===== src/rtl/lcd_frame_dma_reader.sv =====
// lcd_frame_dma_reader: AXI3 burst-read master that streams one LCD frame
// from DDR into the LCD pixel FIFO. It issues fixed 16-beat, 32-bit bursts,
// one outstanding at a time, and only when the FIFO can take a whole burst.
module lcd_frame_dma_reader #(
    parameter int unsigned BURSTS_PER_FRAME = 4080,
    parameter int unsigned FIFO_DEPTH       = 512
) (
    input  logic        CLK,
    input  logic        RESETN,
    input  logic        FRAME_START,
    input  logic [29:0] BUFFER_START_ADDRESS,
    input  logic [9:0]  FIFO_COUNT,
    output logic        FIFO_WR_EN,
    output logic [31:0] FIFO_WR_DATA,
    output logic        BUSY,
    output logic        FRAME_DONE,
    output logic        PROTOCOL_ERR,
    input  logic        m00_axi_arready,
    output logic        m00_axi_arvalid,
    output logic [31:0] m00_axi_araddr,
    output logic [3:0]  m00_axi_arlen,
    input  logic        m00_axi_rvalid,
    input  logic        m00_axi_rlast,
    input  logic [31:0] m00_axi_rdata,
    output logic        m00_axi_rready
);

    localparam int unsigned    BLW         = $clog2(BURSTS_PER_FRAME + 1);
    localparam logic [BLW-1:0] BURSTS_INIT = BLW'(BURSTS_PER_FRAME);

    typedef enum logic [2:0] {
        S_IDLE,
        S_CHECK,
        S_ADDR,
        S_DATA,
        S_SETTLE
    } state_e;

    state_e         state_q;
    logic [29:0]    addr_q;
    logic [BLW-1:0] bursts_left_q;
    logic [3:0]     beat_q;
    logic           restart_pending_q;
    logic           busy_q;
    logic           frame_done_q;
    logic           perr_q;
    logic           arvalid_q;
    logic           rready_q;
    logic           wr_en_q;
    logic [31:0]    wr_data_q;

    logic fifo_room;
    logic last_beat;
    logic restart_now;

    // Room check, burst-end detection and restart request decode
    always_comb begin
        fifo_room   = (32'(FIFO_COUNT) + 32'd16) <= FIFO_DEPTH;
        last_beat   = m00_axi_rlast || (beat_q == 4'hF);
        restart_now = restart_pending_q || FRAME_START;
    end

    assign FIFO_WR_EN      = wr_en_q;
    assign FIFO_WR_DATA    = wr_data_q;
    assign BUSY            = busy_q;
    assign FRAME_DONE      = frame_done_q;
    assign PROTOCOL_ERR    = perr_q;
    assign m00_axi_arvalid = arvalid_q;
    assign m00_axi_araddr  = {addr_q, 2'b00};
    assign m00_axi_arlen   = 4'hF;
    assign m00_axi_rready  = rready_q;

    // Frame sequencer: address/burst bookkeeping and all registered outputs
    always_ff @(posedge CLK or negedge RESETN) begin
        if (!RESETN) begin
            state_q           <= S_IDLE;
            addr_q            <= '0;
            bursts_left_q     <= '0;
            beat_q            <= '0;
            restart_pending_q <= 1'b0;
            busy_q            <= 1'b0;
            frame_done_q      <= 1'b0;
            perr_q            <= 1'b0;
            arvalid_q         <= 1'b0;
            rready_q          <= 1'b0;
            wr_en_q           <= 1'b0;
            wr_data_q         <= '0;
        end else begin
            wr_en_q      <= 1'b0;
            frame_done_q <= 1'b0;
            case (state_q)
                S_IDLE: begin
                    if (FRAME_START) begin
                        addr_q        <= BUFFER_START_ADDRESS;
                        bursts_left_q <= BURSTS_INIT;
                        busy_q        <= 1'b1;
                        state_q       <= S_CHECK;
                    end
                end
                S_CHECK: begin
                    // No burst is in flight here, so a new frame request
                    // simply replaces the current one.
                    if (FRAME_START) begin
                        addr_q        <= BUFFER_START_ADDRESS;
                        bursts_left_q <= BURSTS_INIT;
                    end
                    if (fifo_room) begin
                        arvalid_q <= 1'b1;
                        state_q   <= S_ADDR;
                    end
                end
                S_ADDR: begin
                    if (FRAME_START) restart_pending_q <= 1'b1;
                    if (m00_axi_arready) begin
                        arvalid_q <= 1'b0;
                        rready_q  <= 1'b1;
                        beat_q    <= '0;
                        state_q   <= S_DATA;
                    end
                end
                S_DATA: begin
                    if (FRAME_START) restart_pending_q <= 1'b1;
                    if (m00_axi_rvalid) begin
                        wr_en_q   <= 1'b1;
                        wr_data_q <= m00_axi_rdata;
                        beat_q    <= beat_q + 4'd1;
                        if (last_beat) begin
                            if (m00_axi_rlast != (beat_q == 4'hF)) perr_q <= 1'b1;
                            addr_q        <= addr_q + 30'd16;
                            bursts_left_q <= bursts_left_q - BLW'(1);
                            rready_q      <= 1'b0;
                            frame_done_q  <= (bursts_left_q == BLW'(1)) && !restart_now;
                            state_q       <= S_SETTLE;
                        end
                    end
                end
                S_SETTLE: begin
                    if (restart_now) begin
                        addr_q            <= BUFFER_START_ADDRESS;
                        bursts_left_q     <= BURSTS_INIT;
                        restart_pending_q <= 1'b0;
                        state_q           <= S_CHECK;
                    end else if (bursts_left_q == '0) begin
                        busy_q  <= 1'b0;
                        state_q <= S_IDLE;
                    end else begin
                        state_q <= S_CHECK;
                    end
                end
                default: state_q <= S_IDLE;
            endcase
        end
    end

endmodule


===== config.mk =====
export PLATFORM = ihp-sg13g2
export DESIGN_NAME = lcd_frame_dma_reader
export DESIGN_NICKNAME = d
export VERILOG_FILES = /design/src/rtl/lcd_frame_dma_reader.sv
export SDC_FILE = /design/constraint.sdc
export NUM_CORES = 1
export LEC_CHECK = 0
export BUFFER_PORTS_ARGS = -buffer_cell sg13g2_buf_2
export CORE_MARGIN = 20
export CORE_UTILIZATION = 56
export DETAILED_ROUTE_END_ITERATION = 16
export PLACE_DENSITY = 0.95
export SLEW_MARGIN = 10
export SYNTH_ARGS = -nofsm -noshare
export SYNTH_HDL_FRONTEND = slang
export SYNTH_SLANG_ARGS = --single-unit

===== constraint.sdc =====
create_clock -name CLK -period 3 [get_ports CLK]
set_input_delay 0.6 -clock CLK [delete_from_list [all_inputs] [get_ports CLK]]
set_output_delay 0.6 -clock CLK [all_outputs]
set_load 0.01 [all_outputs]

===== ihp-sg13g2_excerpts/config.mk =====
# From ihp-sg13g2/config.mk (excerpt)
# The design's config.mk overrides what is set with ?=.
export DONT_USE_CELLS += \
sg13g2_lgcp_1 \
sg13g2_sighold \
sg13g2_slgcp_1 \
sg13g2_dfrbp_2
export CORE_MARGIN ?= 17.5
export PLACE_DENSITY ?= 0.65
export MIN_ROUTING_LAYER    ?= Metal2
export MAX_ROUTING_LAYER    ?= Metal5

===== ihp-sg13g2_excerpts/tech.lef =====
# From ihp-sg13g2/lef/sg13g2_tech.lef (excerpt)
LAYER Metal2
  TYPE ROUTING ;
  DIRECTION VERTICAL ;
  PITCH 0.48 ;
  WIDTH 0.20 ;
END Metal2
LAYER Metal3
  TYPE ROUTING ;
  DIRECTION HORIZONTAL ;
  PITCH 0.42 ;
  WIDTH 0.20 ;
END Metal3
LAYER Metal4
  TYPE ROUTING ;
  DIRECTION VERTICAL ;
  PITCH 0.48 ;
  WIDTH 0.20 ;
END Metal4
LAYER Metal5
  TYPE ROUTING ;
  DIRECTION HORIZONTAL ;
  PITCH 0.42 ;
  WIDTH 0.20 ;
END Metal5
# From ihp-sg13g2/lef/sg13g2_stdcell.lef (excerpt)
SITE CoreSite
  CLASS CORE ;
  SIZE 0.48 BY 3.78 ;
END CoreSite

===== ihp-sg13g2_excerpts/setRC.tcl =====
# From ihp-sg13g2/setRC.tcl (excerpt)
# kohm/um and pF/um, for estimates until the routed wires are extracted.
set_layer_rc -layer Metal2 -resistance 2.53519E-03 -capacitance 1.69121E-04
set_layer_rc -layer Metal3 -resistance 1.54329E-03 -capacitance 1.82832E-04
set_layer_rc -layer Metal4 -resistance 6.31424E-04 -capacitance 1.66454E-04
set_layer_rc -layer Metal5 -resistance 6.84051E-04 -capacitance 8.57431E-05
set_wire_rc -signal -resistance 2.07259E-03 -capacitance 1.73072E-04
set_wire_rc -clock -resistance 2.48603E-03 -capacitance 1.44812E-04

===== ihp-sg13g2_excerpts/cells.lib =====
/* Excerpt of the cell library that the flow read, with its values unchanged. It holds, for a
   selection of cell families, the type with the most instances after synthesis of run 1. It also
   covers part of the worst setup path after layout of run 1. Delay tables are given for some arcs
   of that path, cut to the rows and columns near its slews and loads. Of an arc's conditions, only
   those that set its delay on the path are kept. The other tables are samples, cut to their first
   index points. Other cells, attributes and tables are omitted. */
/* ihp-sg13g2/lib/sg13g2_stdcell_typ_1p20V_25C.lib */
library (sg13g2_stdcell_typ_1p20V_25C) {
  delay_model : table_lookup;
  capacitive_load_unit (1,pf);
  leakage_power_unit : "1pW";
  time_unit : "1ns";
  voltage_unit : "1V";
  nom_temperature : 25;
  nom_voltage : 1.2;
  operating_conditions (sg13g2_stdcell_typ_1p20V_25C) {
    process : 1;
    temperature : 25;
    voltage : 1.2;
  }
  power_lut_template (POWER_7x7ds1) {
    variable_1 : input_transition_time;
    variable_2 : total_output_net_capacitance;
  }
  lu_table_template (TIMING_DELAY_7x7ds1) {
    variable_1 : input_net_transition;
    variable_2 : total_output_net_capacitance;
  }
  power_lut_template (passive_POWER_7x1ds1) {
    variable_1 : input_transition_time;
  }
  cell (sg13g2_a21oi_1) {
    area : 9.072;
    cell_leakage_power : 114.477;
    pin (Y) {
      direction : "output";
      function : "!((A1*A2)+B1)";
    }
    pin (A1) {
      direction : "input";
      capacitance : 0.00301392;
      rise_capacitance : 0.00298592;
      fall_capacitance : 0.00304192;
    }
    pin (A2) {
      direction : "input";
      capacitance : 0.00304949;
      rise_capacitance : 0.00309582;
      fall_capacitance : 0.00300316;
    }
    pin (B1) {
      direction : "input";
      capacitance : 0.00287829;
      rise_capacitance : 0.0029488;
      fall_capacitance : 0.00280779;
    }
  }
  cell (sg13g2_buf_1) {
    area : 7.2576;
    pin (X) {
      direction : "output";
      function : "A";
      timing () {
        related_pin : "A";
        timing_sense : positive_unate;
        timing_type : combinational;
        cell_rise (TIMING_DELAY_7x7ds1) {
          index_1 ("0.0186, 0.0966, 0.174, 0.3294");
          index_2 ("0.0234, 0.039, 0.0648");
          values ( \
            "0.115315, 0.158891, 0.230819", \
            "0.149228, 0.192875, 0.26469", \
            "0.170779, 0.214343, 0.286279", \
            "0.202704, 0.246186, 0.317797" \
          );
        }
      }
    }
    pin (A) {
      direction : "input";
      capacitance : 0.00226339;
      rise_capacitance : 0.00229273;
      fall_capacitance : 0.00223405;
    }
  }
  cell (sg13g2_dfrbpq_1) {
    area : 48.9888;
    cell_leakage_power : 510.516;
    pin (Q) {
      direction : "output";
      function : "IQ";
      timing () {
        related_pin : "CLK";
        timing_sense : non_unate;
        timing_type : rising_edge;
        cell_rise (TIMING_DELAY_7x7ds1) {
          index_1 ("0.0186, 0.0966");
          index_2 ("0.0234, 0.039, 0.0648");
          values ( \
            "0.221556, 0.264872, 0.336742", \
            "0.259702, 0.303134, 0.374646" \
          );
        }
      }
    }
    pin (CLK) {
      direction : "input";
      capacitance : 0.00276968;
      rise_capacitance : 0.00296935;
      fall_capacitance : 0.00253673;
      internal_power () {
        rise_power (passive_POWER_7x1ds1) {
          index_1 ("0.0186, 0.0966, 0.174");
          values ( \
            "0.0110468, 0.0106605, 0.0106869" \
          );
        }
      }
    }
    pin (D) {
      direction : "input";
      capacitance : 0.00141962;
      rise_capacitance : 0.00140953;
      fall_capacitance : 0.00142972;
    }
    pin (RESET_B) {
      direction : "input";
      capacitance : 0.00508666;
      rise_capacitance : 0.00509659;
      fall_capacitance : 0.00507838;
    }
    ff (IQ,IQN) {
      clear : "RESET_B'";
      clocked_on : "CLK";
      next_state : "D";
    }
  }
  cell (sg13g2_inv_2) {
    area : 7.2576;
    pin (Y) {
      direction : "output";
      function : "!(A)";
      timing () {
        related_pin : "A";
        timing_sense : negative_unate;
        timing_type : combinational;
        cell_rise (TIMING_DELAY_7x7ds1) {
          index_1 ("0.0186, 0.0966");
          index_2 ("0.001, 0.0468");
          values ( \
            "0.0178818, 0.0843021", \
            "0.0336635, 0.126716" \
          );
        }
      }
    }
    pin (A) {
      direction : "input";
      capacitance : 0.00567488;
      rise_capacitance : 0.0057764;
      fall_capacitance : 0.00557335;
    }
  }
  cell (sg13g2_mux2_1) {
    area : 18.144;
    cell_leakage_power : 246.339;
    pin (X) {
      direction : "output";
      function : "(!S*A0)+(S*A1)";
      timing () {
        related_pin : "S";
        timing_sense : negative_unate;
        timing_type : combinational;
        when : "(A0 * !A1)";
        cell_fall (TIMING_DELAY_7x7ds1) {
          index_1 ("0.174, 0.3294");
          index_2 ("0.001, 0.0234");
          values ( \
            "0.193266, 0.259153", \
            "0.223782, 0.289763" \
          );
        }
      }
      internal_power () {
        related_pin : "S";
        rise_power (POWER_7x7ds1) {
          index_1 ("0.0186, 0.0966, 0.174");
          index_2 ("0.001, 0.0234");
          values ( \
            "0.00907677, 0.00945737", \
            "0.00898543, 0.00934673", \
            "0.00895423, 0.00924473" \
          );
        }
      }
    }
    pin (A0) {
      direction : "input";
      capacitance : 0.00278055;
      rise_capacitance : 0.00282301;
      fall_capacitance : 0.00273808;
    }
    pin (A1) {
      direction : "input";
      capacitance : 0.00288461;
      rise_capacitance : 0.0029269;
      fall_capacitance : 0.00284232;
    }
    pin (S) {
      direction : "input";
      capacitance : 0.00505031;
      rise_capacitance : 0.00509659;
      fall_capacitance : 0.00500403;
    }
  }
  cell (sg13g2_nand3_1) {
    area : 9.072;
    cell_leakage_power : 87.1848;
    pin (Y) {
      direction : "output";
      function : "!(A*B*C)";
    }
    pin (A) {
      direction : "input";
      capacitance : 0.00287977;
      rise_capacitance : 0.00291574;
      fall_capacitance : 0.0028438;
    }
    pin (B) {
      direction : "input";
      capacitance : 0.00300949;
      rise_capacitance : 0.00311491;
      fall_capacitance : 0.00290407;
    }
    pin (C) {
      direction : "input";
      capacitance : 0.00297917;
      rise_capacitance : 0.00310025;
      fall_capacitance : 0.00285809;
    }
  }
  cell (sg13g2_nand3b_1) {
    area : 12.7008;
    pin (Y) {
      direction : "output";
      function : "!(!A_N*B*C)";
      timing () {
        related_pin : "B";
        timing_sense : negative_unate;
        timing_type : combinational;
        cell_fall (TIMING_DELAY_7x7ds1) {
          index_1 ("0.0186, 0.0966, 0.174");
          index_2 ("0.039, 0.0648");
          values ( \
            "0.285745, 0.439816", \
            "0.319727, 0.47418", \
            "0.352557, 0.507577" \
          );
        }
      }
    }
    pin (A_N) {
      direction : "input";
      capacitance : 0.00222256;
      rise_capacitance : 0.00225252;
      fall_capacitance : 0.00219259;
    }
    pin (B) {
      direction : "input";
      capacitance : 0.00297309;
      rise_capacitance : 0.00307879;
      fall_capacitance : 0.00286738;
    }
    pin (C) {
      direction : "input";
      capacitance : 0.00298984;
      rise_capacitance : 0.00311115;
      fall_capacitance : 0.00286853;
    }
  }
  cell (sg13g2_o21ai_1) {
    area : 9.072;
    cell_leakage_power : 126.64;
    pin (Y) {
      direction : "output";
      function : "!((A1+A2)*B1)";
    }
    pin (A1) {
      direction : "input";
      capacitance : 0.00337155;
      rise_capacitance : 0.00346418;
      fall_capacitance : 0.00327892;
    }
    pin (A2) {
      direction : "input";
      capacitance : 0.0033406;
      rise_capacitance : 0.00352754;
      fall_capacitance : 0.00315366;
    }
    pin (B1) {
      direction : "input";
      capacitance : 0.00320963;
      rise_capacitance : 0.00329962;
      fall_capacitance : 0.00311964;
    }
  }
  cell (sg13g2_or2_1) {
    area : 9.072;
    pin (X) {
      direction : "output";
      function : "(A+B)";
      timing () {
        related_pin : "B";
        timing_sense : positive_unate;
        timing_type : combinational;
        cell_fall (TIMING_DELAY_7x7ds1) {
          index_1 ("0.3294, 0.6408");
          index_2 ("0.0234, 0.039, 0.0648");
          values ( \
            "0.24389, 0.280525, 0.338969", \
            "0.296161, 0.333912, 0.39195" \
          );
        }
      }
    }
    pin (A) {
      direction : "input";
      capacitance : 0.00246875;
      rise_capacitance : 0.0024593;
      fall_capacitance : 0.00247819;
    }
    pin (B) {
      direction : "input";
      capacitance : 0.00229712;
      rise_capacitance : 0.00234896;
      fall_capacitance : 0.00224527;
    }
  }
}

# Yosys cells after proc, flatten, opt, wreduce, memory -nomap -nowiden
# Cells that the tools add are included.
[word_totals] out_inout_bits=74 in_bits=78 ff_bits=88
[classes] n_reduce_logical=22 n_eq_ne=17 order_cmp=1 add_sub_neg=4 muxes=39
[op_table] cell="2-to-1 mux 30 bit" n=4
[op_table] cell="one-hot mux 30 bit (3 select lines)" n=1
[op_table] cell="2-to-1 mux 12 bit" n=4
[op_table] cell="one-hot mux 12 bit (3 select lines)" n=1
[op_table] cell="adder 30 x 5 -> 30 bit (second input constant)" n=1
[op_table] cell="2-to-1 mux 1 bit" n=16
[op_table] cell="inequality test 2 bit (second input constant)" n=8
[op_table] cell="2-to-1 mux 3 bit" n=5
[op_table] cell="one-hot mux 3 bit (5 select lines)" n=1
[op_table] cell="equality test 12 x 1 -> 1 bit (second input constant)" n=1
[op_table] cell="zero test 12 bit" n=1
[op_table] cell="AND reduction 4 bit" n=3
[op_table] cell="subtractor 12 x 1 -> 12 bit (second input constant)" n=1
[op_table] cell="adder 10 x 5 -> 11 bit (second input constant)" n=1
[op_table] cell="<= comparator 11 x 10 -> 1 bit (second input constant)" n=1
[op_table] cell="AND reduction 5 bit" n=2
[op_table] cell="AND reduction 3 bit" n=3
[op_table] cell="2-to-1 mux 4 bit" n=2
[op_table] cell="one-hot mux 1 bit (2 select lines)" n=4
[op_table] cell="one-hot mux 4 bit (2 select lines)" n=1
[op_table] cell="nonzero test 2 bit" n=4
[op_table] cell="equality test 3 x 2 -> 1 bit (second input constant)" n=2
[op_table] cell="adder 4 x 1 -> 4 bit (second input constant)" n=1
[op_table] cell="equality test 4 bit (second input constant)" n=1
[op_table] cell="11 further kinds" n=14

# Logic depth before layout (Yosys ltp)
# Gate-level depths: netlist of run 1.
[logic_depth] word_depth=6 mapped_depth=10 mapped_depth_nobuf=7

# Worst setup path after synthesis of run 1
# No wires, ideal clock.
[synth_path] kind="input port to flip-flop" start="input m00_axi_rvalid" end="register wr_data_q[10], in the netlist FIFO_WR_DATA[10]" stages=7 path_slack_ps=1559 t_arrival_ps=1319 t_required_ps=2878 cell_sequence="inv_1 > or2_1 > buf_2 > inv_2 > buf_2 > buf_2 > mux2_1"
[synth_between] elab_chain_len=1
[synth_rtl] item="start, declared" line="22" source="input logic m00_axi_rvalid,"
[synth_rtl] item="AND reduction 2 bit (no source line)"
[synth_rtl] item="end signal, assigned" line="125" source="wr_data_q <= m00_axi_rdata;"
[synth_rtl] item="end, declared" line="50" source="logic [31:0] wr_data_q;"
# No other way between the ends.
# A chain may end at the register's enable or synchronous reset.

# Worst setup path in the final report of run 1
[layout_path] start="register state_q[0]" end="register wr_data_q[16], in the netlist FIFO_WR_DATA[16]"
[layout_between] elab_chain_len=2
[layout_rtl] item="start, declared" line="39" source="state_e state_q;"
[layout_rtl] item="start signal, assigned" line="76" source="state_q <= S_IDLE;"
[layout_rtl] item="start signal, assigned" line="97" source="state_q <= S_CHECK;"
[layout_rtl] item="start signal, assigned" line="109" source="state_q <= S_ADDR;"
[layout_rtl] item="equality test 3 x 2 -> 1 bit" line="91" source="case (state_q)"
[layout_rtl] item="AND reduction 2 bit (no source line)"
# No other way between the ends.

# The excerpt's cells in the synthesized netlist of run 1
[synth_cell_usage] lib_cell="dfrbpq_1" n=88 total_area_um2=4311.0
[synth_cell_usage] lib_cell="o21ai_1" n=50 total_area_um2=453.6
[synth_cell_usage] lib_cell="mux2_1" n=37 total_area_um2=671.3
[synth_cell_usage] lib_cell="a21oi_1" n=29 total_area_um2=263.1
[synth_cell_usage] lib_cell="nand3_1" n=29 total_area_um2=263.1
[synth_cell_usage] lib_cell="buf_1" n=23 total_area_um2=166.9
[synth_cell_usage] lib_cell="nand3b_1" n=2 total_area_um2=25.4
[synth_cell_usage] lib_cell="inv_2" n=2 total_area_um2=14.5
[synth_cell_usage] lib_cell="or2_1" n=1 total_area_um2=9.1
[synth_cell_usage] lib_cell="types not in the excerpt (23)" n=191 total_area_um2=1875.6
[synth_cell_usage] lib_cell="total" n=452 total_area_um2=8053.6

# Slew, load and delay along the final worst setup path of run 1
# Loads are pin plus wire capacitance. Wire resistance can move a delay away from a plain table lookup.
[layout_launch] kind="flip-flop to flip-flop" launch_clock_arrival_ns=0.3386
[layout_path_arcs] lib_cell="dfrbpq_1" arc="CLK->Q" edges="rise->rise" input_wire_delay_ns=0.0000 input_slew_ns=0.0349 load_pF=0.0278 arc_delay_ns=0.2414
[layout_path_arcs] lib_cell="nand3b_1" arc="B->Y" edges="rise->fall" input_wire_delay_ns=0.0004 input_slew_ns=0.1184 load_pF=0.0426 arc_delay_ns=0.3502
[layout_path_arcs] lib_cell="or2_1" arc="B->X" edges="fall->fall" input_wire_delay_ns=0.0007 input_slew_ns=0.3663 load_pF=0.0239 arc_delay_ns=0.2511
[layout_path_arcs] lib_cell="inv_2" arc="A->Y" edges="fall->rise" input_wire_delay_ns=0.0001 input_slew_ns=0.0918 load_pF=0.0343 arc_delay_ns=0.0986
[layout_path_arcs] lib_cell="buf_1" arc="A->X" edges="rise->rise" input_wire_delay_ns=0.0005 input_slew_ns=0.0888 load_pF=0.0380 arc_delay_ns=0.1864
[layout_path_arcs] lib_cell="buf_1" arc="A->X" edges="rise->rise" input_wire_delay_ns=0.0004 input_slew_ns=0.1600 load_pF=0.0558 arc_delay_ns=0.2566
[layout_path_arcs] lib_cell="buf_1" arc="A->X" edges="rise->rise" input_wire_delay_ns=0.0011 input_slew_ns=0.2316 load_pF=0.0492 arc_delay_ns=0.2542
[layout_path_arcs] lib_cell="mux2_1" arc="S->X" edges="rise->fall" input_wire_delay_ns=0.0002 input_slew_ns=0.2056 load_pF=0.0056 arc_delay_ns=0.2128
[layout_path_end] t_arrival_ns=2.1934 t_required_ns=3.2217 path_slack_ns=1.0283

==> impl_results.md, run 1 <==
* Outcome: finished, violations left
* Violations in the final reports: fanout limit
* Count of final setup violators at 0
* Reported max-cap violation count at 0
* Pin count of the biggest net entering global routing at 17
* Clock sinks at 88
* Total count of max-transition violations in the final report at 0
* Number of well taps at 0
* Average via count per standard cell at 6.52
* Kind of critical path: reg2reg
* GRT Util Overall at 9.90%
* Skew final at 0.00477 ns
* Sequential power share at 53.5%
* Power density cells at 482 nW/um^2
* Slowest library cell on the worst path: nand3b_1
* Number of buffers inserted by post-CTS setup repair at 0
* Setup total negative slack at 0 ns
* HP Class: reg2reg
* Number of antenna violations at the first check in global routing at 0
* Number of rows in the core area at 31
* Count of yosys warnings during synthesis at 1
* Multi-input combinational cell area at 3260 um^2
* Wire length on Metal4 at 938 um
* Actual slew at the worst max-slew pin at 0.441 ns
* Post-Synthesis Mean Instance Area at 17.8 um^2
* Xor/xnor share of the synthesized area at 1.08%
* Mean routed wirelength per cell at 30.2 um
* Slew headroom at 82.4%
* H-tree Lvls at 4
* Post-synthesis sequential area ratio at 53.5%
* Worst hold margin at 0.291 ns
* Total standard cell area after synthesis at 8050 um^2
* TritonCTS clock tree: done
* Required time reported for the critical path endpoint at 3.22 ns
* GPL Wtd Cong at 0.592
* Switch share at 29.5%
* Post-DP HPWL at 15.0 mm
* Metal3 routed WL at 8.49 mm
* IO Count at 152
* Tmin final at 1.97 ns
* Count of port buffers added during placement at 145
* Critical-path cell list: nand3b_1 -> or2_1 -> inv_2 -> buf_1 -> buf_1 -> buf_1 -> mux2_1
* Grt ovf at 0
* Via count at 4086
* Internal Dissipation at 3.33 mW
* Synth unique cells at 32
* Number of hold-repair buffers added at the cts stage at 0
* Final antenna-violating net count at 0
* Starting density of the core at 57.5%
* Leakage power total at 332 nW
* Startpoint class of the critical path: register
* Cell occurring most often along the worst timing path: buf_1
* Share of post-route cells with drive strength above 1 at 26.6%
* Number of hold violations in the final report at 0
* Critical path launch point: state_q[0]$_DFFE_PN0P_
* Remaining routing DRC violations at 0
* Multiplexer share of the synthesized area at 8.34%
* Sort of element at the end of the critical path: register
* PostCTS Resize Cnt at 0
* Source-to-sink clock delay at the later pin of the worst-skew pair at 0.34 ns
* Yosys top cell by area: dfrbpq_1
* First-pass iteration count of the detailed router at 4
* Crit share post-route at 65.7%
* Worst path arrival time at 2.19 ns
* Drt first-iter violations at 357
* Maximum vdd drop at 4620 uV
* Comb power frac at 31.5%
* Launch point of the worst reg-to-reg path: state_q[0]$_DFFE_PN0P_
* Max Buffers Root-to-Sink at 2
* Horizontal die dimension at 160 um
* Root buffer cell: buf_4
* Proportion of netlist area held by the largest area contributor at 53.5%
* Signed area change from the synthesized netlist to the final layout at 21.6%
* Gate count of the mapped netlist at 452
* Post-synthesis simple-gate area fraction at 17.8%
* Clock Pin Slew Worst Setup and Hold Paths at 0.04 ns
* # diodes at 0
* Worst min-delay path startpoint: PROTOCOL_ERR$_DFFE_PN0P_
* Pins over their fanout limit at 1
* Top cells by area in the synthesized netlist: dfrbpq_1, mux2_1, o21ai_1
* Flops & latches, synth at 88
* Main combinational cell family by area after synthesis: simple AND/OR/NAND/NOR gates
* Net count reported at finish at 699
* Worst R2R Setup Slack at 1.03 ns
* Number of buffers created by CTS at 17
* Compound-cell area share of the yosys netlist at 13.3%
* Sequential cell area at 4310 um^2
* Highest net fanout along the worst path at 8
* Unrepaired setup endpoints after global routing: no
* Detailed-routing wirelength on Metal2 at 9.44 mm
* Maximum operating frequency at 507 MHz
* Final wirelength at 18.9 mm
* Clock network power share at 15.0%
* First-pass GRT wire length at 28.8 mm
* Die Outline Area at 25600 um^2
* Y dimension of the die at 160 um
* Total net switching power at 1.39 mW
* Maximum cell stage delay along the critical path at 0.35 ns
* Final-layout fill cell count at 627
* Core outline area at 14000 um^2
* Via count of the first global-routing pass at 4098
final cells by class:
type	instances	share of cell area [%]
inverter	22	1.26
clock inverter	8	0.445
multi-input combinational	300	33.3
tie	6	0.445
clock buffer	17	4.00
timing repair buffer	186	16.5
sequential	88	44.0
power by group through the flow:
stage	logic [mW]	clock network, mW	registers [mW]
2_1_floorplan	0.845	0	2.54
3_3_place_gp	1.40	0	2.51
3_5_place_dp	1.46	0	2.53
4_1_cts	1.48	0.717	2.52
5_1_grt	1.61	0.767	2.57
6_report	1.48	0.708	2.53
path summary, 6_finish.rpt:
check,to,cells past startpoint
min in group asynchronous,addr_q[17]$_DFFE_PN0P_,1
max in group asynchronous,FIFO_WR_DATA[16]$_DFFE_PN0P_,4
worst max-delay path,FIFO_WR_DATA[16]$_DFFE_PN0P_,7
worst min-delay path,PROTOCOL_ERR$_DFFE_PN0P_,1
worst min register to register,PROTOCOL_ERR$_DFFE_PN0P_,1
worst max register to register,FIFO_WR_DATA[16]$_DFFE_PN0P_,7
critical path: cells and delay by family, from the launching register on:
| family | cells | cell delay [ns] |
|---|---|---|
| buffers and inverters | 4 | 0.80 |
| AND/OR/NAND/NOR | 2 | 0.60 |
| flip-flops | 1 | 0.24 |
| multiplexers | 1 | 0.21 |
cell usage in the layout, fill, tap and decap left out, types with 5 or more instances in the layout:
master	Yosys	layout
inv_1	20	28
mux2_1	37	37
buf_2	15	145
buf_8	1	16
o21ai_1	50	50
nor2_1	18	18
nor4_1	8	8
nand2_1	25	25
buf_1	23	41
or3_1	6	6
and3_1	5	5
xor2_1	5	5
a22oi_1	13	13
nand3_1	29	29
nor3_1	10	10
nand4_1	22	22
a221oi_1	5	5
nand2b_1	6	6
and2_1	8	8
a21o_1	11	11
dfrbpq_1	88	88
a21oi_1	29	29
routing by layer:
| layer | share of wire, % | track usage (%) | vias up |
|---|---|---|---|
| Metal5 | 0.22 | 0 | - |
| Metal4 | 5.0 | 0.195 | 4 |
| Metal3 | 45 | 15.6 | 162 |
| Metal2 | 50 | 24.9 | 1896 |
| Metal1 | - | - | 2024 |
stage by stage:
stage | std cells | worst slack [ns] | power (mW) | area (um^2) | util (%)
2_1_floorplan | 456 | 1.56 | 3.38 | 8080 | -
3_3_place_gp | 602 | 1.13 | 3.91 | 9360 | 66.8
3_5_place_dp | 602 | 1.01 | 3.99 | 9360 | 66.8
4_1_cts | 627 | 1.07 | 4.71 | 9790 | 69.9
5_1_grt | 627 | 0.925 | 4.95 | 9790 | 69.9
6_report | 627 | 1.03 | 4.72 | 9790 | 69.9
cells by family (layout without fill, tap and decap cells):
family | Yosys count | in the layout
and+or+nand+nor | 149 | 149
other | 2 | 6
muxes | 37 | 37
DFF | 88 | 88
xor gates and xnor gates | 6 | 6
buffers and inverters | 62 | 233
AOI/OAI and AO/OA | 108 | 108
Yosys cell counts, drive strengths merged:
cell type,n
a21o,11
a21oi,29
a221oi,5
a22oi,13
and2,8
and3,5
and4,4
buf,40
dfrbpq,88
inv,22
mux2,37
nand2,25
nand2b,6
nand3,29
nand3b,2
nand4,22
nor2,18
nor2b,2
nor3,10
nor4,11
o21ai,50
or2,1
or3,6
tiehi,1
tielo,1
xnor2,1
xor2,5
registers in the layout, indices dropped and copies added (netlist names):
register / cells
beat_q: 4
PROTOCOL_ERR: 1
state_q: 3
addr_q: 30
FIFO_WR_EN: 1
m00_axi_arvalid: 1
FIFO_WR_DATA: 32
BUSY: 1
bursts_left_q: 12
restart_pending_q: 1
FRAME_DONE: 1
m00_axi_rready: 1
No activity file was read; power rests on OpenSTA's default activity.
==> run 2, diff against run 1 <==
Settings changed: CORE_UTILIZATION 56 to 47, PLACE_DENSITY 0.95 to 0.86.
Clock period 3 ns to 1.66 ns, I/O delays scaled along.
==> run 2 against run 1 <==
Net effect:
- the run still ends with fanout limit unresolved
- die area grew 14%
- sequential share of layout area is 0.75 points lower
- final cell count increased by 2.4%
- power up 83%
- clock-buffer cell count unchanged
- via count down 0.73%
- largest power group unchanged
- first-iteration DRC count is 44% lower
- critical path depth up 1
- global-route usage down 1.2 points
==> impl_results.md, run 2 (synthesized netlist as in run 1, its figures left out) <==
* Source-to-sink clock delay at the later pin of the worst-skew pair at 0.33 ns (about the same)
* Core outline area at 16300 um^2 (+16%)
* Die Outline Area at 29200 um^2 (+14%)
* Count of final setup violators at 0 (unchanged)
* Max Buffers Root-to-Sink at 2 (unchanged)
* Leading cell types in the layout, fill and taps excluded: buf_2, dfrbpq_1, o21ai_1, buf_1, mux2_1
* Wire length on Metal4 at 667 um (-29%)
* Skew final at 0.00425 ns (-0.000519 ns)
* Grt ovf at 0 (unchanged)
* Total count of max-transition violations in the final report at 0 (unchanged)
* Clock sinks at 88 (unchanged)
* GR Layer Usage Metal4 at 0.0315% (-0.16 points)
* GRT Util Overall at 8.73% (-1.2 points)
* Most frequent standard cell in the layout excluding fill and tap cells: buf_2
* PostCTS Resize Cnt at 0 (unchanged)
* Unrepaired setup endpoints after global routing: no
* Drt first-iter violations at 200 (-44%)
* Worst path arrival time at 1.68 ns (-0.51 ns)
* Outcome: finished, violations left
* Final wirelength at 19.2 mm (+1.7%)
* Power density cells at 868 nW/um^2 (+80%)
* Number of well taps at 0 (unchanged)
* Number of antenna violations at the first check in global routing at 0 (unchanged)
* Global routing usage on Metal3 at 14.5% (-1.2 points)
* Count of port buffers added during placement at 145 (unchanged)
* H-tree Lvls at 4 (unchanged)
* Violations in the final reports: fanout limit
* Via count at 4056 (-0.73%)
* Post-DP HPWL at 15.6 mm (+3.7%)
* GPL Wtd Cong at 0.557 (-5.9%)
* Required time reported for the critical path endpoint at 1.87 ns (-1.35 ns)
* Actual slew at the worst max-slew pin at 0.351 ns (-0.0894 ns)
* Pins over their fanout limit at 1 (unchanged)
* Worst R2R Setup Slack at 0.18 ns (-0.85 ns)
* Highest net fanout along the worst path at 8 (unchanged)
* Number of buffers created by CTS at 17 (unchanged)
* Share of post-route cells with drive strength above 1 at 27.4% (+0.78 points)
* Post-place setup slack at 0.127 ns (-0.885 ns)
* Setup total negative slack at 0 ns (unchanged)
* Maximum operating frequency at 677 MHz (+33%)
* Remaining routing DRC violations at 0 (unchanged)
* Worst setup slack after layout at 0.182 ns (-0.846 ns)
* Clock Pin Slew Worst Setup and Hold Paths at 0.04 ns (about the same)
* Signed area change from the synthesized netlist to the final layout at 23.7%
* Number of buffers inserted by post-CTS setup repair at 0 (unchanged)
* First-pass GRT wire length at 28.7 mm (-0.33%)
* Kind of critical path: reg2reg
* Layer carrying the most global-route usage: Metal2
* Tmin final at 1.48 ns (-0.494 ns)
* Detailed-routing wirelength on Metal2 at 9.19 mm (-2.7%)
* TritonCTS clock tree: done
* Number of rows in the core area at 33 (+6.5%)
* Leakage power total at 462 nW (+39%)
* Pin count of the biggest net entering global routing at 17 (unchanged)
* Y dimension of the die at 171 um (+6.9%)
* HP Class: in2reg
* Final antenna-violating net count at 0 (unchanged)
* IO Count at 152 (unchanged)
* Crit share post-route at 89.0% (+23 points)
* Metal2 GRT Util at 21.2% (-3.7 points)
* Sort of element at the end of the critical path: register
* Starting density of the core at 49.5% (-8.1 points)
* First-pass iteration count of the detailed router at 4 (unchanged)
* Mean routed wirelength per cell at 30.0 um (-0.66%)
* Startpoint class of the critical path: register
* Number of hold-repair buffers added at the cts stage at 0 (unchanged)
* # diodes at 0 (unchanged)
* Number of flip-flops in the largest register at 32 (unchanged)
* Metal3 routed WL at 9.38 mm (+11%)
* Reported max-cap violation count at 0 (unchanged)
* Slew headroom at 86.0% (+3.6 points)
* Number of hold violations in the final report at 0 (unchanged)
* Final-layout fill cell count at 821 (+31%)
* Average via count per standard cell at 6.32 (-3.1%)
* Net count reported at finish at 714 (+2.1%)
* Root buffer cell: buf_4
* Maximum vdd drop at 11200 uV (+140%)
* Horizontal die dimension at 171 um (+6.9%)
* Via count of the first global-routing pass at 4074 (-0.59%)
[run 2: path summary, 6_finish.rpt]
path | from | to | cells after the start
max | state_q[0]$_DFFE_PN0P_ | addr_q[5]$_DFFE_PN0P_ | 8
min | m00_axi_rdata[1] | FIFO_WR_DATA[1]$_DFFE_PN0P_ | 2
max reg2reg | state_q[0]$_DFFE_PN0P_ | addr_q[5]$_DFFE_PN0P_ | 8
min reg2reg | m00_axi_arvalid$_DFFE_PN0P_ | m00_axi_arvalid$_DFFE_PN0P_ | 2
max in group asynchronous | RESETN | FIFO_WR_DATA[22]$_DFFE_PN0P_ | 4
min in group asynchronous | RESETN | addr_q[13]$_DFFE_PN0P_ | 1
[run 2: power by group]
| part | internal [mW] | total, mW | switching (mW) |
|---|---|---|---|
| sequential | 4.08 | 4.59 | 0.514 |
| combinational | 1.29 | 2.78 | 1.48 |
| clock | 0.741 | 1.28 | 0.540 |
[run 2: metrics by stage]
stage	area [um^2]	util (%)	cells	power, mW	hold WS [ns]
after floorplan	8080	-	456	6.11	0.271
after global placement	9490	58.3	614	7.18	0.267
after detailed placement	9490	58.3	614	7.32	0.274
after CTS	9920	60.9	639	8.63	0.162
after global routing	9960	61.2	642	9.08	0.139
final	9960	61.2	642	8.65	0.185
[run 2: layout make-up]
cell class / count / area (um^2) / share of cell area, %
Clock buffer: 17 / 392 / 3.93
Clock inverter: 8 / 43.5 / 0.437
Inverter: 22 / 123 / 1.24
Multi-Input combinational cell: 300 / 3260 / 32.8
Sequential cell: 88 / 4310 / 43.3
Tie cell: 6 / 43.5 / 0.437
Timing Repair Buffer: 201 / 1780 / 17.9
[run 2: worst max-delay path: stages (launching register included)]
cell and delay (ns):
dfrbpq_1 0.23, buf_1 0.12, and2_1 0.19, a221oi_1 0.21, buf_2 0.16, buf_2 0.13
buf_1 0.15, o21ai_1 0.08, a22oi_1 0.08
[run 2: layer usage]
metal   vias up  part of all wire (%)
Metal5        -                     0
Metal4        0                   3.5
Metal3      126                    49
Metal2     1868                    48
Metal1     2062                     -
==> run 3, diff against run 2 <==
==> constraint.sdc (replaced) <==
create_clock -name CLK -period 1.66 [get_ports CLK]
set_input_delay 0.415 -clock CLK [delete_from_list [all_inputs] [get_ports CLK]]
set_output_delay 0.415 -clock CLK [all_outputs]
set_load 0.01 [all_outputs]
==> run 3 against run 2 <==
Net effect:
- the flow still finishes with violations (fanout limit)
- setup slack gained 0.047 ns
- fmax up 3.3%
- clock skew rose by 0.00099 ns
- critical path depth unchanged
- combinational power shrank 2%
- hold slack improved by 0.077 ns
- non-clock buffer count rose by 3
- routed wire length fell by 0.69%
- power fell by 0.74%
- critical path type unchanged
- critical endpoint unchanged
- largest power group unchanged
==> impl_results.md, run 3 (synthesized netlist as in run 1, its figures left out) <==
* Worst hold margin at 0.262 ns (+0.0771 ns)
* IO Count at 152 (unchanged)
* Clock sinks at 88 (unchanged)
* Detailed-routing wirelength on Metal2 at 8.98 mm (-2.2%)
* Via count at 4077 (+0.52%)
* First-pass iteration count of the detailed router at 4 (unchanged)
* Maximum vdd drop at 9700 uV (-14%)
* Violations in the final reports: fanout limit
* Metal3 routed WL at 9.61 mm (+2.5%)
* Total net switching power at 2.52 mW (-0.66%)
* # diodes at 0 (unchanged)
* GPL Wtd Cong at 0.569 (+2.2%)
* Tmin final at 1.43 ns (-0.0466 ns)
* TritonCTS clock tree: done
* First-pass GRT wire length at 28.9 mm (+0.91%)
* Total count of max-transition violations in the final report at 0 (unchanged)
* Final-layout fill cell count at 821 (unchanged)
* Y dimension of the die at 171 um (unchanged)
* Remaining routing DRC violations at 0 (unchanged)
* Leading cell types in the layout, fill and taps excluded: buf_2, dfrbpq_1, buf_1, o21ai_1, mux2_1
* H-tree Lvls at 4 (unchanged)
* Unrepaired setup endpoints after global routing: no
* Worst setup slack after layout at 0.229 ns (+0.0466 ns)
* PostCTS Resize Cnt at 0 (unchanged)
* Number of antenna violations at the first check in global routing at 0 (unchanged)
* Number of flip-flops in the largest register at 32 (unchanged)
* Kind of critical path: reg2reg
* Drt first-iter violations at 324 (+62%)
* Count of final setup violators at 0 (unchanged)
* Net count reported at finish at 717 (+0.42%)
* Final antenna-violating net count at 0 (unchanged)
* HP Class: in2reg
* Pins over their fanout limit at 1 (unchanged)
* Sort of element at the end of the critical path: register
* Signed area change from the synthesized netlist to the final layout at 23.4%
* Source-to-sink clock delay at the later pin of the worst-skew pair at 0.34 ns (about the same)
* Switch share at 29.4% (about the same)
* Core outline area at 16300 um^2 (unchanged)
* Final wirelength at 19.1 mm (-0.69%)
* Share of post-route cells with drive strength above 1 at 27.0% (-0.44 points)
* Via count of the first global-routing pass at 4184 (+2.7%)
* Startpoint class of the critical path: register
* Starting density of the core at 49.5% (unchanged)
* Clock Pin Slew Worst Setup and Hold Paths at 0.04 ns (about the same)
* Die Outline Area at 29200 um^2 (unchanged)
* Count of port buffers added during placement at 145 (unchanged)
* Wire length on Metal4 at 506 um (-24%)
* Number of rows in the core area at 33 (unchanged)
* Maximum operating frequency at 699 MHz (+3.3%)
* Horizontal die dimension at 171 um (unchanged)
* Total Power at 8.59 mW (-0.74%)
* Max Buffers Root-to-Sink at 2 (unchanged)
* Leakage power total at 462 nW (about the same)
* Sequential power share at 53.4% (+0.3 points)
* Outcome: finished, violations left
* Reported max-cap violation count at 0 (unchanged)
* Mean routed wirelength per cell at 29.6 um (-1.1%)
* Average via count per standard cell at 6.32 (about the same)
* Most frequent standard cell in the layout excluding fill and tap cells: buf_2
* Crit share post-route at 86.2% (-2.8 points)
* Number of hold violations in the final report at 0 (unchanged)
* Post-DP HPWL at 15.6 mm (about the same)
* Pin count of the biggest net entering global routing at 17 (unchanged)
* Grt ovf at 0 (unchanged)
* Setup total negative slack at 0 ns (unchanged)
* Clock network power share at 14.9% (about the same)
* Highest net fanout along the worst path at 8 (unchanged)
* Skew final at 0.00524 ns (+0.000988 ns)
* Number of well taps at 0 (unchanged)
* Worst path arrival time at 1.64 ns (-0.04 ns)
* Slew headroom at 86.7% (+0.68 points)
* Instance area at placement at 9480 um^2 (about the same)
* Internal Dissipation at 6.06 mW (-0.77%)
* Required time reported for the critical path endpoint at 1.87 ns (about the same)
* Post-route cell area at 9940 um^2 (-0.22%)
* Number of buffers created by CTS at 17 (unchanged)
* Comb power frac at 31.7% (-0.4 points)
* Root buffer cell: buf_4
* Power density cells at 864 nW/um^2 (-0.52%)
* GRT Util Overall at 8.73% (about the same)
* Actual slew at the worst max-slew pin at 0.334 ns (-0.0170 ns)
* Post-place setup slack at 0.152 ns (+0.0247 ns)
-- run 3: layout make-up --
cell class                      instances  area, um^2  area share [%]
Timing Repair Buffer                  204        1760            17.7
Multi-Input combinational cell        300        3260            32.8
Clock inverter                          8        43.5           0.438
Inverter                               22         123            1.24
Tie cell                                6        43.5           0.438
Clock buffer                           17         392            3.94
Sequential cell                        88        4310            43.4
-- run 3: per-layer routing --
layer | track usage [%] | up-vias | part of all wire, %
Metal1 | - | 2078 | -
Metal2 | 20.2 | 1913 | 47
Metal3 | 15.2 | 86 | 50
Metal4 | 0.0158 | 0 | 2.6
Metal5 | 0 | - | 0
-- run 3: repair_timing --
item | in CTS | in global routing
setup buffers | 0 | 2
setup endpoints to repair | 0 | 3
hold buffers | 0 | 0
-- run 3: through the flow --
step / std cells / util [%]
after floorplan: 456 / -
after global placement: 618 / 58.2
after detailed placement: 618 / 58.2
after CTS: 643 / 60.9
after global routing: 645 / 61.0
final: 645 / 61.0
-- run 3: power by group through the flow --
stage                     Clock, mW  Combinational [mW]  Sequential [mW]
final                          1.28                2.72             4.58
after global routing           1.39                2.96             4.66
after CTS                      1.30                2.71             4.58
after detailed placement          0                2.69             4.60
after global placement            0                2.59             4.57
after floorplan                   0                1.53             4.58
-- run 3: final timing paths --
path	from	cells past startpoint	to	slack [ns]
min in group asynchronous	RESETN	1	addr_q[12]$_DFFE_PN0P_	0.32
worst max register to register	state_q[2]$_DFFE_PN0P_	8	addr_q[5]$_DFFE_PN0P_	0.23
worst min-delay path	BUFFER_START_ADDRESS[11]	3	addr_q[11]$_DFFE_PN0P_	0.26
worst max-delay path	state_q[2]$_DFFE_PN0P_	8	addr_q[5]$_DFFE_PN0P_	0.23
worst min register to register	PROTOCOL_ERR$_DFFE_PN0P_	1	PROTOCOL_ERR$_DFFE_PN0P_	0.29
max in group asynchronous	RESETN	3	FIFO_WR_DATA[20]$_DFFE_PN0P_	0.89
-- run 3: critical path: stages (launching register included) --
cell and delay, ns:
dfrbpq_1 0.25, buf_1 0.15, a21oi_1 0.11, a221oi_1 0.18, buf_2 0.16, buf_2 0.14
buf_1 0.14, o21ai_1 0.07, a22oi_1 0.09
